<file path="src/rtl/ysyx_22051013_mdu_pkg.sv">
// Shared definitions for the ysyx_22051013 multiply/divide unit: RV M-extension
// funct3 codes, FSM state encoding, iteration counts, request payload and the
// operand-conditioning helpers used by the top level.
package ysyx_22051013_mdu_pkg;

  localparam int unsigned XLEN  = 64;
  localparam int unsigned HLEN  = 32;
  localparam int unsigned CNT_W = 7;

  // Iteration counts for full-width and W-variant operations
  localparam logic [CNT_W-1:0] ITER_D = CNT_W'(XLEN);
  localparam logic [CNT_W-1:0] ITER_W = CNT_W'(HLEN);

  localparam logic [2:0] F3_MUL    = 3'b000;
  localparam logic [2:0] F3_MULH   = 3'b001;
  localparam logic [2:0] F3_MULHSU = 3'b010;
  localparam logic [2:0] F3_MULHU  = 3'b011;
  localparam logic [2:0] F3_DIV    = 3'b100;
  localparam logic [2:0] F3_DIVU   = 3'b101;
  localparam logic [2:0] F3_REM    = 3'b110;
  localparam logic [2:0] F3_REMU   = 3'b111;

  typedef enum logic [1:0] {
    S_IDLE = 2'd0,
    S_MUL  = 2'd1,
    S_DIV  = 2'd2,
    S_DONE = 2'd3
  } mdu_state_e;

  typedef struct packed {
    logic [2:0]      funct3;
    logic            word;
    logic [XLEN-1:0] op1;
    logic [XLEN-1:0] op2;
  } mdu_req_t;

  // op1 is signed for MUL, MULH, MULHSU, DIV, REM
  function automatic logic op1_signed(input logic [2:0] f3);
    case (f3)
      F3_MUL, F3_MULH, F3_MULHSU, F3_DIV, F3_REM: return 1'b1;
      F3_MULHU, F3_DIVU, F3_REMU:                 return 1'b0;
      default:                                    return 1'b0;
    endcase
  endfunction

  // op2 is signed for MUL, MULH, DIV, REM
  function automatic logic op2_signed(input logic [2:0] f3);
    case (f3)
      F3_MUL, F3_MULH, F3_DIV, F3_REM: return 1'b1;
      default:                         return 1'b0;
    endcase
  endfunction

  function automatic logic [XLEN-1:0] sext32(input logic [HLEN-1:0] x);
    return {{(XLEN-HLEN){x[HLEN-1]}}, x};
  endfunction

  // W-variants only look at the low word, extended according to signedness
  function automatic logic [XLEN-1:0] ext_op(input logic [XLEN-1:0] op,
                                             input logic sgn, input logic word);
    if (!word) return op;
    return sgn ? sext32(op[HLEN-1:0]) : {{(XLEN-HLEN){1'b0}}, op[HLEN-1:0]};
  endfunction

  function automatic logic [XLEN-1:0] mag(input logic [XLEN-1:0] x, input logic sgn);
    return (sgn && x[XLEN-1]) ? XLEN'(-x) : x;
  endfunction

endpackage

</file>
<file path="src/rtl/ysyx_22051013_mdu_div_iter.sv">
// One restoring-division step: shift the next dividend bit into the partial
// remainder and subtract the divisor if it fits.
// Ports: i_rem (partial remainder), i_bit (next dividend bit), i_divisor,
//        o_rem_c (next partial remainder), o_q_c (quotient bit).
module ysyx_22051013_div_iter
  import ysyx_22051013_mdu_pkg::*;
(
  input  logic [XLEN-1:0] i_rem,
  input  logic            i_bit,
  input  logic [XLEN-1:0] i_divisor,
  output logic [XLEN-1:0] o_rem_c,
  output logic            o_q_c
);

  logic [XLEN:0]   w_shift;
  logic [XLEN-1:0] w_diff;

  assign w_shift = {i_rem, i_bit};
  // When the divisor fits, the true difference is below the divisor, so the
  // low XLEN bits of a modular subtract are exact.
  assign w_diff  = w_shift[XLEN-1:0] - i_divisor;
  assign o_q_c   = w_shift >= {1'b0, i_divisor};
  assign o_rem_c = o_q_c ? w_diff : w_shift[XLEN-1:0];

endmodule

</file>
<file path="src/rtl/ysyx_22051013_mdu.sv">
// RV64 M-extension multiply/divide unit. Radix-2 shift-add multiply and
// restoring divide on operand magnitudes, one bit per cycle, with a final
// sign-fix cycle. Divide-by-zero and signed overflow finish after one cycle.
// Ports: clk, rst (sync, active-high); in_valid/in_ready request handshake with
//        funct3, word, op1, op2; flush aborts; out_valid/out_ready/result
//        response; busy = not idle.
// Build option: YSYX_22051013_MDU_ZERO_SKIP_EN finishes multiplies with a zero
//        operand after one cycle.
module ysyx_22051013_mdu
  import ysyx_22051013_mdu_pkg::*;
(
  input  logic            clk,
  input  logic            rst,
  input  logic            in_valid,
  output logic            in_ready,
  input  logic [2:0]      funct3,
  input  logic            word,
  input  logic [XLEN-1:0] op1,
  input  logic [XLEN-1:0] op2,
  input  logic            flush,
  output logic            out_valid,
  input  logic            out_ready,
  output logic [XLEN-1:0] result,
  output logic            busy
);

  mdu_state_e        r_state, w_state_nxt;
  mdu_req_t          r_req;
  logic [CNT_W-1:0]  r_cnt;
  logic [2*XLEN-1:0] r_acc, r_mcand;
  logic [XLEN-1:0]   r_mplier, r_rem, r_quo, r_divisor;
  logic [XLEN-1:0]   r_result;
  logic              r_in_ready, r_out_valid, r_busy;

  // Request-side operand conditioning, used to seed the datapath on accept
  logic            w_accept;
  logic [XLEN-1:0] w_in_a_mag, w_in_b_mag;

  assign w_accept   = (r_state == S_IDLE) && in_valid && !flush;
  assign w_in_a_mag = mag(ext_op(op1, op1_signed(funct3), word), op1_signed(funct3));
  assign w_in_b_mag = mag(ext_op(op2, op2_signed(funct3), word), op2_signed(funct3));

  // Latched-request decode for special cases and sign fix
  logic            w_a_sgn, w_b_sgn;
  logic [XLEN-1:0] w_a_ext, w_b_ext;
  logic            w_last, w_div_zero, w_div_ovf, w_div_special;

  assign w_a_sgn       = op1_signed(r_req.funct3);
  assign w_b_sgn       = op2_signed(r_req.funct3);
  assign w_a_ext       = ext_op(r_req.op1, w_a_sgn, r_req.word);
  assign w_b_ext       = ext_op(r_req.op2, w_b_sgn, r_req.word);
  assign w_last        = r_cnt == (r_req.word ? ITER_W : ITER_D);
  assign w_div_zero    = w_b_ext == '0;
  assign w_div_ovf     = w_a_sgn && (w_b_ext == '1) &&
                         (w_a_ext == (r_req.word ? 64'hFFFF_FFFF_8000_0000
                                                 : 64'h8000_0000_0000_0000));
  assign w_div_special = w_div_zero || w_div_ovf;

`ifdef YSYX_22051013_MDU_ZERO_SKIP_EN
  logic w_mul_zero;
  assign w_mul_zero = (w_a_ext == '0) || (w_b_ext == '0);
`endif

  // Iteration datapath
  logic [2*XLEN-1:0] w_acc_nxt;
  logic [XLEN-1:0]   w_rem_nxt;
  logic              w_q_bit;

  assign w_acc_nxt = r_mplier[0] ? r_acc + r_mcand : r_acc;

  ysyx_22051013_div_iter u_div_iter (
    .i_rem     (r_rem),
    .i_bit     (r_quo[XLEN-1]),
    .i_divisor (r_divisor),
    .o_rem_c   (w_rem_nxt),
    .o_q_c     (w_q_bit)
  );

  // Sign fix and result selection
  logic [2*XLEN-1:0] w_prod;
  logic [XLEN-1:0]   w_mul_res, w_quo_s, w_rem_s, w_div_res64, w_div_res;
  logic [XLEN-1:0]   w_dividend, w_div_spec_res, w_result_nxt;

  assign w_prod      = ((w_a_sgn & w_a_ext[XLEN-1]) ^ (w_b_sgn & w_b_ext[XLEN-1]))
                       ? (2*XLEN)'(-r_acc) : r_acc;
  assign w_mul_res   = r_req.word ? sext32(w_prod[HLEN-1:0])
                     : (r_req.funct3 == F3_MUL) ? w_prod[XLEN-1:0] : w_prod[2*XLEN-1:XLEN];
  assign w_quo_s     = (w_a_sgn & (w_a_ext[XLEN-1] ^ w_b_ext[XLEN-1])) ? XLEN'(-r_quo) : r_quo;
  assign w_rem_s     = (w_a_sgn & w_a_ext[XLEN-1]) ? XLEN'(-r_rem) : r_rem;
  assign w_div_res64 = r_req.funct3[1] ? w_rem_s : w_quo_s;
  assign w_div_res   = r_req.word ? sext32(w_div_res64[HLEN-1:0]) : w_div_res64;
  assign w_dividend  = r_req.word ? sext32(r_req.op1[HLEN-1:0]) : r_req.op1;
  // rem: x/0 -> x, overflow -> 0; quo: x/0 -> all-ones, overflow -> x
  assign w_div_spec_res = r_req.funct3[1] ? (w_div_zero ? w_dividend : '0)
                                          : (w_div_zero ? '1 : w_dividend);

  always_comb begin
    w_result_nxt = r_result;
    if (r_state == S_MUL) begin
      w_result_nxt = w_mul_res;
`ifdef YSYX_22051013_MDU_ZERO_SKIP_EN
      if ((r_cnt == '0) && w_mul_zero) w_result_nxt = '0;
`endif
    end else if (r_state == S_DIV) begin
      w_result_nxt = ((r_cnt == '0) && w_div_special) ? w_div_spec_res : w_div_res;
    end
  end

  // Next-state logic; flush overrides every transition
  always_comb begin
    w_state_nxt = r_state;
    case (r_state)
      S_IDLE: if (in_valid) w_state_nxt = funct3[2] ? S_DIV : S_MUL;
      S_MUL: begin
        if (w_last) w_state_nxt = S_DONE;
`ifdef YSYX_22051013_MDU_ZERO_SKIP_EN
        else if ((r_cnt == '0) && w_mul_zero) w_state_nxt = S_DONE;
`endif
      end
      S_DIV:  if (w_last || ((r_cnt == '0) && w_div_special)) w_state_nxt = S_DONE;
      S_DONE: if (out_ready) w_state_nxt = S_IDLE;
      default: w_state_nxt = S_IDLE;
    endcase
    if (flush) w_state_nxt = S_IDLE;
  end

  // State register and registered handshake flags
  always_ff @(posedge clk) begin
    if (rst) begin
      r_state     <= S_IDLE;
      r_in_ready  <= 1'b1;
      r_out_valid <= 1'b0;
      r_busy      <= 1'b0;
    end else begin
      r_state     <= w_state_nxt;
      r_in_ready  <= w_state_nxt == S_IDLE;
      r_out_valid <= w_state_nxt == S_DONE;
      r_busy      <= w_state_nxt != S_IDLE;
    end
  end

  // Datapath: seed on accept, one iteration per cycle until the count is reached
  always_ff @(posedge clk) begin
    if (rst) begin
      r_req     <= '0;
      r_cnt     <= '0;
      r_acc     <= '0;
      r_mcand   <= '0;
      r_mplier  <= '0;
      r_rem     <= '0;
      r_quo     <= '0;
      r_divisor <= '0;
      r_result  <= '0;
    end else begin
      if (w_accept) begin
        r_req     <= '{funct3: funct3, word: word, op1: op1, op2: op2};
        r_cnt     <= '0;
        r_acc     <= '0;
        r_mcand   <= {{XLEN{1'b0}}, w_in_b_mag};
        r_mplier  <= w_in_a_mag;
        r_rem     <= '0;
        // Word divides start with the low word left-aligned so its MSB goes first
        r_quo     <= word ? {w_in_a_mag[HLEN-1:0], {(XLEN-HLEN){1'b0}}} : w_in_a_mag;
        r_divisor <= w_in_b_mag;
      end else if ((r_state == S_MUL) && !w_last) begin
        r_acc    <= w_acc_nxt;
        r_mcand  <= {r_mcand[2*XLEN-2:0], 1'b0};
        r_mplier <= {1'b0, r_mplier[XLEN-1:1]};
        r_cnt    <= r_cnt + CNT_W'(1);
      end else if ((r_state == S_DIV) && !w_last) begin
        r_rem <= w_rem_nxt;
        r_quo <= {r_quo[XLEN-2:0], w_q_bit};
        r_cnt <= r_cnt + CNT_W'(1);
      end
      if ((r_state != S_DONE) && (w_state_nxt == S_DONE)) r_result <= w_result_nxt;
    end
  end

  assign in_ready  = r_in_ready;
  assign out_valid = r_out_valid;
  assign busy      = r_busy;
  assign result    = r_result;

endmodule

</file>
<file path="config.mk">
export PLATFORM = ihp-sg13g2
export DESIGN_NAME = ysyx_22051013_mdu
export DESIGN_NICKNAME = d
export VERILOG_FILES = /design/src/rtl/ysyx_22051013_mdu_pkg.sv /design/src/rtl/ysyx_22051013_mdu_div_iter.sv /design/src/rtl/ysyx_22051013_mdu.sv
export SDC_FILE = /design/constraint.sdc
export NUM_CORES = 2
export LEC_CHECK = 0
export BUFFER_PORTS_ARGS = -buffer_cell sg13g2_buf_2
export CAP_MARGIN = 20
export CORE_MARGIN = 22
export CORE_UTILIZATION = 64
export DETAILED_ROUTE_END_ITERATION = 16
export GPL_ROUTABILITY_DRIVEN = 0
export PLACE_DENSITY_LB_ADDON = 0.08
export REMOVE_ABC_BUFFERS = 1
export SYNTH_ARGS = -nofsm -noshare
export SYNTH_HDL_FRONTEND = slang
export SYNTH_HIERARCHICAL = 1
export SYNTH_SLANG_ARGS = --single-unit
export TNS_END_PERCENT = 20
</file>
<file path="constraint.sdc">
create_clock -name clk -period 5.5 [get_ports clk]
set_input_delay 1.65 -clock clk [delete_from_list [all_inputs] [get_ports clk]]
set_output_delay 1.65 -clock clk [all_outputs]
set_load 0.1 [all_outputs]
</file>
; ---- After elaboration in Yosys (flattened, before gate mapping)
; Memories as Yosys holds them, arrays and structs flattened. A register that Yosys moved wholly into a read port is not among the register bits.
; Cells that the tools add are included.
[totals]
mem_bits_ro = 24
out_inout_bits = 67
memories = 3
wordCells = 130
register_bits = 720
in_bits = 137
[op_classes]
n_eq_ne = 15
reduce_logical = 32
magnitude_cmp = 1
n_mux = 48
n_addsub = 8
bitwise_logic = 6
[mem_list]
columns = name, depth, width, rd, rd_ports_with_merged_regs, write_ports, line_no
row1 = (name not given), 8, 1, 1, 1, 0, ysyx_22051013_mdu_pkg.sv:39  ; case (f3)
row2 = (name not given), 8, 1, 1, 0, 0, ysyx_22051013_mdu_pkg.sv:39
row3 = (name not given), 8, 1, 1, 0, 0, ysyx_22051013_mdu_pkg.sv:39
[ops]
columns = operator, count
row1 = $mux W64, 32
row2 = $neg A64 Y64, 4
row3 = $add A128 B128 Y128, 1
row4 = $mux W128, 1
row5 = $neg A128 Y128, 1
row6 = $ge A65 B64 Y1, 1
row7 = $eq A64 B64 Y1, 1
row8 = $eq A64 B64 Y1 const B, 1
row9 = $logic_not A64 Y1, 1
row10 = $sub A64 B64 Y64, 1
row11 = $mux W63, 1
row12 = $mux W7, 3
row13 = $eq A3 B3 Y1 const B, 4
row14 = $mux W2, 6
row15 = $logic_and A1 B1 Y1, 10
row16 = $reduce_bool A2 Y1, 5
row17 = $pmux W2 S4, 1
row18 = $reduce_and A2 Y1, 4
row19 = $reduce_or A4 Y1, 2
row20 = $add A7 B1 Y7 const B, 1
row21 = $eq A7 B7 Y1, 1
row22 = $logic_not A7 Y1, 1
row23 = $eq A2 B2 Y1 const B, 3
row24 = $eq A3 B1 Y1 const B, 2
row25 = other kinds (12), 22

; ---- Logic depth before layout (Yosys ltp)
[logic_depth]
word_depth = 17
ltp_mapped = 29

; ---- Hierarchy
; The synthesis kept the hierarchy.
[by_module_without_submodules]
columns = mod, cells_per_inst, seq_area_each_um2, area_each_um2, n_inst
row1 = ysyx_22051013_mdu, 7591, 35271.9, 98560.1, 1
row2 = ysyx_22051013_div_iter, 884, 0.0, 8607.2, 1

; ---- Worst setup path after synthesis
; No wires, ideal clock.
[synth_path]
path_kind = in2reg
start = input op1[0]
end = register r_quo[60]
path_buffers = 8
setup_slack_ps = 835
required_time_ps = 5361
setup_time_ps = 139
stages = 28
t_arrival_ps = 4526
path_cell_list = buf_8 > or4_1 > buf_4 > nor4_2 > nand3b_1 > buf_4 > nor4_2 > and3_2 > nand2b_2 > nor3_2 > nand2b_2 > buf_4 > nor4_2 > nand3b_1 > buf_4 > or4_1 > buf_4 > nor3_2 > buf_8 > nor2b_2 > nand2b_2 > nor2_2 > buf_8 > nand3_1 > nand2_1 > a21o_2 > a22oi_1 > a221oi_1
[synth_via]
elab_chain_cells = 6
[synth_rtl]
columns = item, line_no
row1 = start: declaration, ysyx_22051013_mdu.sv:18  ; input logic [XLEN-1:0] op1,
row2 = $mux W64, ysyx_22051013_mdu_pkg.sv:62  ; return sgn ? sext32(op[HLEN-1:0]) : {{(XLEN-HLEN){1'b0}}, op[HLEN-1:0]};
row3 = $mux W64 *, ysyx_22051013_mdu_pkg.sv:62
row4 = $neg A64 Y64 *, ysyx_22051013_mdu_pkg.sv:66  ; return (sgn && x[XLEN-1]) ? XLEN'(-x) : x;
row5 = $mux W64 *, ysyx_22051013_mdu_pkg.sv:66
row6 = $mux W64 *, ysyx_22051013_mdu.sv:163  ; r_quo <= word ? {w_in_a_mag[HLEN-1:0], {(XLEN-HLEN){1'b0}}} : w_in_a_mag;
row7 = $mux W64 *, ysyx_22051013_mdu.sv:155  ; if (w_accept) begin
row8 = end signal: assignment, ysyx_22051013_mdu.sv:163
row9 = end signal: assignment, ysyx_22051013_mdu.sv:172  ; r_quo <= {r_quo[XLEN-2:0], w_q_bit};
row10 = end: declaration, ysyx_22051013_mdu.sv:31  ; logic [XLEN-1:0] r_mplier, r_rem, r_quo, r_divisor;
; Every way passes the cells marked *; elsewhere a longest branch is shown, timed or not.
; A chain may end at the register's enable or synchronous reset.

; ---- Worst setup path after layout
[layout_path]
start = input op2[0]
end = register r_mcand[53]
[layout_via]
elab_chain_cells = 5
[layout_rtl]
columns = item, line_no
row1 = start: declaration, ysyx_22051013_mdu.sv:19  ; input logic [XLEN-1:0] op2,
row2 = $mux W64, ysyx_22051013_mdu_pkg.sv:62
row3 = $mux W64 *, ysyx_22051013_mdu_pkg.sv:62
row4 = $neg A64 Y64 *, ysyx_22051013_mdu_pkg.sv:66
row5 = $mux W64 *, ysyx_22051013_mdu_pkg.sv:66
row6 = $mux W64 *, ysyx_22051013_mdu.sv:155
row7 = end signal: assignment, ysyx_22051013_mdu.sv:159  ; r_mcand <= {{XLEN{1'b0}}, w_in_b_mag};
row8 = end signal: assignment, ysyx_22051013_mdu.sv:167  ; r_mcand <= {r_mcand[2*XLEN-2:0], 1'b0};
row9 = end: declaration, ysyx_22051013_mdu.sv:30  ; logic [2*XLEN-1:0] r_acc, r_mcand;
; Marks and branches as above.

==> run summary <==
Max-fanout violation count: 1
CP max stage delay: 280 ps
Post-CTS Setup Repair Bufs: 0
Total gr overflow: 0
Final setup margin: 704 ps
Mapped Area: 0.107 mm2
Area of the multi-input gates: 0.0625 mm2
Starting Density: 0.642
Sequential element share of the synthesized area: 0.329
Tap cells: 0
Reg-to-Reg Start: r_acc[0]
Top_reg_cell synth: dfrbpq_1
Mux share of post-synthesis cell area: 0.0105
Mapped Avg Cell Area: 12.6 um2
Clock Latency Late Sink: 370 ps
RSZ-0062 raised after global routing: no
CTS tree: done
Largest family of logic cells by synthesized area: simple AND/OR/NAND/NOR gates
Setup WS pre-CTS: 408 ps
Post-DRT Antenna Nets: 0
Nets: 9,287
Worst Path Required: 5730 ps
Clk slew on worst S/H paths: 30 ps
Wl on Metal2: 130 mm
Total GRT Usage: 0.168
Net Sw Power: 2.87 mW
Avg WL per Cell: 29.9 um
Most frequent cells after synthesis: 1,225 x nand2_1, 1,055 x nor2_1, 905 x buf_1
Hold Vio Cnt, Final: 0
Post-synth top area share: 0.329
Die H: 453 um
DR vias/cell: 6.56
FP Rows: 108
Leakage: 3650 nW
Number of I/O pins: 204
Post-synthesis simple-gate area fraction: 0.272
Overall routed net length: 274 mm
Core ar.: 0.167 mm2
Slowest CP cell: or4_1
Area post-placement: 0.111 mm2
Top-count cell post-synth: nand2_1
Outcome: complete, but fails checks
Synth area leader: dfrbpq_1
Sw frac: 0.210
Minimum clock period: 4800 ps
Ys Warns: 4
Via count: 60,061
Fillcell total: 8,616
Post-CTS Hold Buffers: 0
Worst setup path class: in -> reg
Synthesized flop and latch total: 720
N_diodes: 0
DRC: 0
Largest net degree at the start of global routing: 17
Int Pwr: 10.8 mW
CP endpoint kind: flip-flop
Fmax: 0.208 GHz
Share of post-route cells with drive strength above 1: 0.0404
Vias in the first global route: 55,854
Slew margin rel.: 0.649
First-pass GRT wire length: 403 mm
Ranking of synthesized cells by area: dfrbpq_1 33%, nand2_1 8.3%, xnor2_1 7.7%
Sequential Area: 0.0353 mm2
Area Growth Syn to Fin: 8.53%
Clock Power Share: 0.340
Tcrit/Tclk final: 0.872
Final instance area: 0.116 mm2
Final core utilization: 0.697
Final setup viols: 0
Metal4 wire length: 23.7 mm
Comb pwr share: 0.111
Crit path DAT: 5030 ps
Max-Cap Viols: 0
Pins Over Slew Limit: 0
Routed Metal3 length: 118 mm
Syn Inst Count: 8,475
Setup Skew: 21.5 ps
H-tree depth: 4
Dpl hpwl: 224 mm
Clock buffer depth: 3
Die width: 453 um
I/O Buffers: 203
Initial antenna violation count: 0
Crit path launch: op2[0]
Min-delay src: result[52]
Initial DRC Count: 5,193
Root buffer cell: buf_16
Hold Crit Class: reg -> reg
Sink Count: 720
Hold WS: 297 ps
CP max FO: 6
Worst VDD drop: 2.49 mV
Crit path launch type: primary input
Flop pwr share: 0.549
Failing checks: fanout limit
Pre-antenna DRT Iters: 5
Crit path cell chain: buf_2, or4_1, nor4_2, nand4_1, nor4_2, nand4_1, or4_1, nor4_2, and4_1, nand2b_2, or3_1, a21oi_2, inv_2, nor3_1, buf_1, nor2b_1, nand2_1, o21ai_1, xnor2_1, a21oi_1
Power Dens Cells: 118 mW/mm2
Cts repair resizes: 0
Xor/xnor share of the synthesized area: 0.117
Compound-cell area share of the yosys netlist: 0.184
Number of buffers created by CTS: 107
Synth cell types: 40
Most Frequent Cell on Critical Path: nor4_2
Area of the die: 0.205 mm2
Worst-Margin Slew: 881 ps
## kinds of logic after synthesis
| family | count (synthesis) |
|---|---|
| simple gates | 3532 |
| flops | 720 |
| xor+xnor | 862 |
| mux | 62 |
| buf+inv | 1301 |
| other cells | 1 |
| compound gates | 1997 |
## metrics by stage
step	TNS [ps]	instances	power, mW
after global placement	0	9041	8.99
after detailed placement	0	9041	9.02
after CTS	0	9154	13.6
after floorplan	-4393180	8191	8.53
after global routing	0	9154	14.0
final	0	9154	13.7
## layout by cell type (no fill, tap or decap), drive strengths merged
master	count
a21o	119
a21oi	873
a221oi	163
a22oi	151
and2	148
and3	32
and4	20
buf	963
dfrbpq	720
inv	298
mux2	62
nand2	1228
nand2b	143
nand3	143
nand3b	25
nand4	64
nor2	1058
nor2b	164
nor3	214
nor4	141
o21ai	691
or2	103
or3	19
or4	30
tiehi	720
xnor2	565
xor2	297
## final cells by class
class,instances,area share
Timing Repair Buffer,850,0.0563
Sequential cell,720,0.303
Tie cell,720,0.0449
Inverter,298,0.0140
Multi-Input combinational cell,6453,0.537
Clock buffer,113,0.0441
## worst max-delay path: cells and delay by family
| family | cells | cell delay [ps] |
|---|---|---|
| AOI/OAI and AO/OA | 3 | 330 |
| xor gates and xnor gates | 1 | 120 |
| and+or+nand+nor | 13 | 2550 |
| buffers and inverters | 3 | 340 |
## final timing paths
kind / endpoint / slack, ps / cells past startpoint
worst max-delay path: r_mcand[53] / 700 / 20
worst min register to register: result[52] / 300 / 2
worst max register to register: result[36] / 1170 / 19
worst min-delay path: result[52] / 300 / 2
## layer usage
metal | GRT usage | vias to the layer above | part of all wire
Metal1 | - | 29192 | -
Metal4 | 0.0135 | 98 | 0.087
Metal5 | 0.00156 | - | 0.0051
Metal2 | 0.410 | 27666 | 0.48
Metal3 | 0.262 | 3105 | 0.43
## flip-flops by register name, indices dropped and copies added (netlist names), 2 cells and up
signal / count
r_mcand: 128
r_state: 2
r_acc: 128
r_divisor: 63
r_cnt: 7
r_rem: 64
r_quo: 64
r_mplier: 64
r_req: 132
result: 64
## power by group through the flow
stage          clock network, mW  logic [mW]  registers, mW
2_1_floorplan                  0       0.999           7.53
6_report                    4.65        1.52           7.50
4_1_cts                     4.64        1.47           7.50
3_5_place_dp                   0        1.46           7.56
5_1_grt                     4.84        1.65           7.52
3_3_place_gp                   0        1.44           7.55
(Power assumes the default switching activity.)
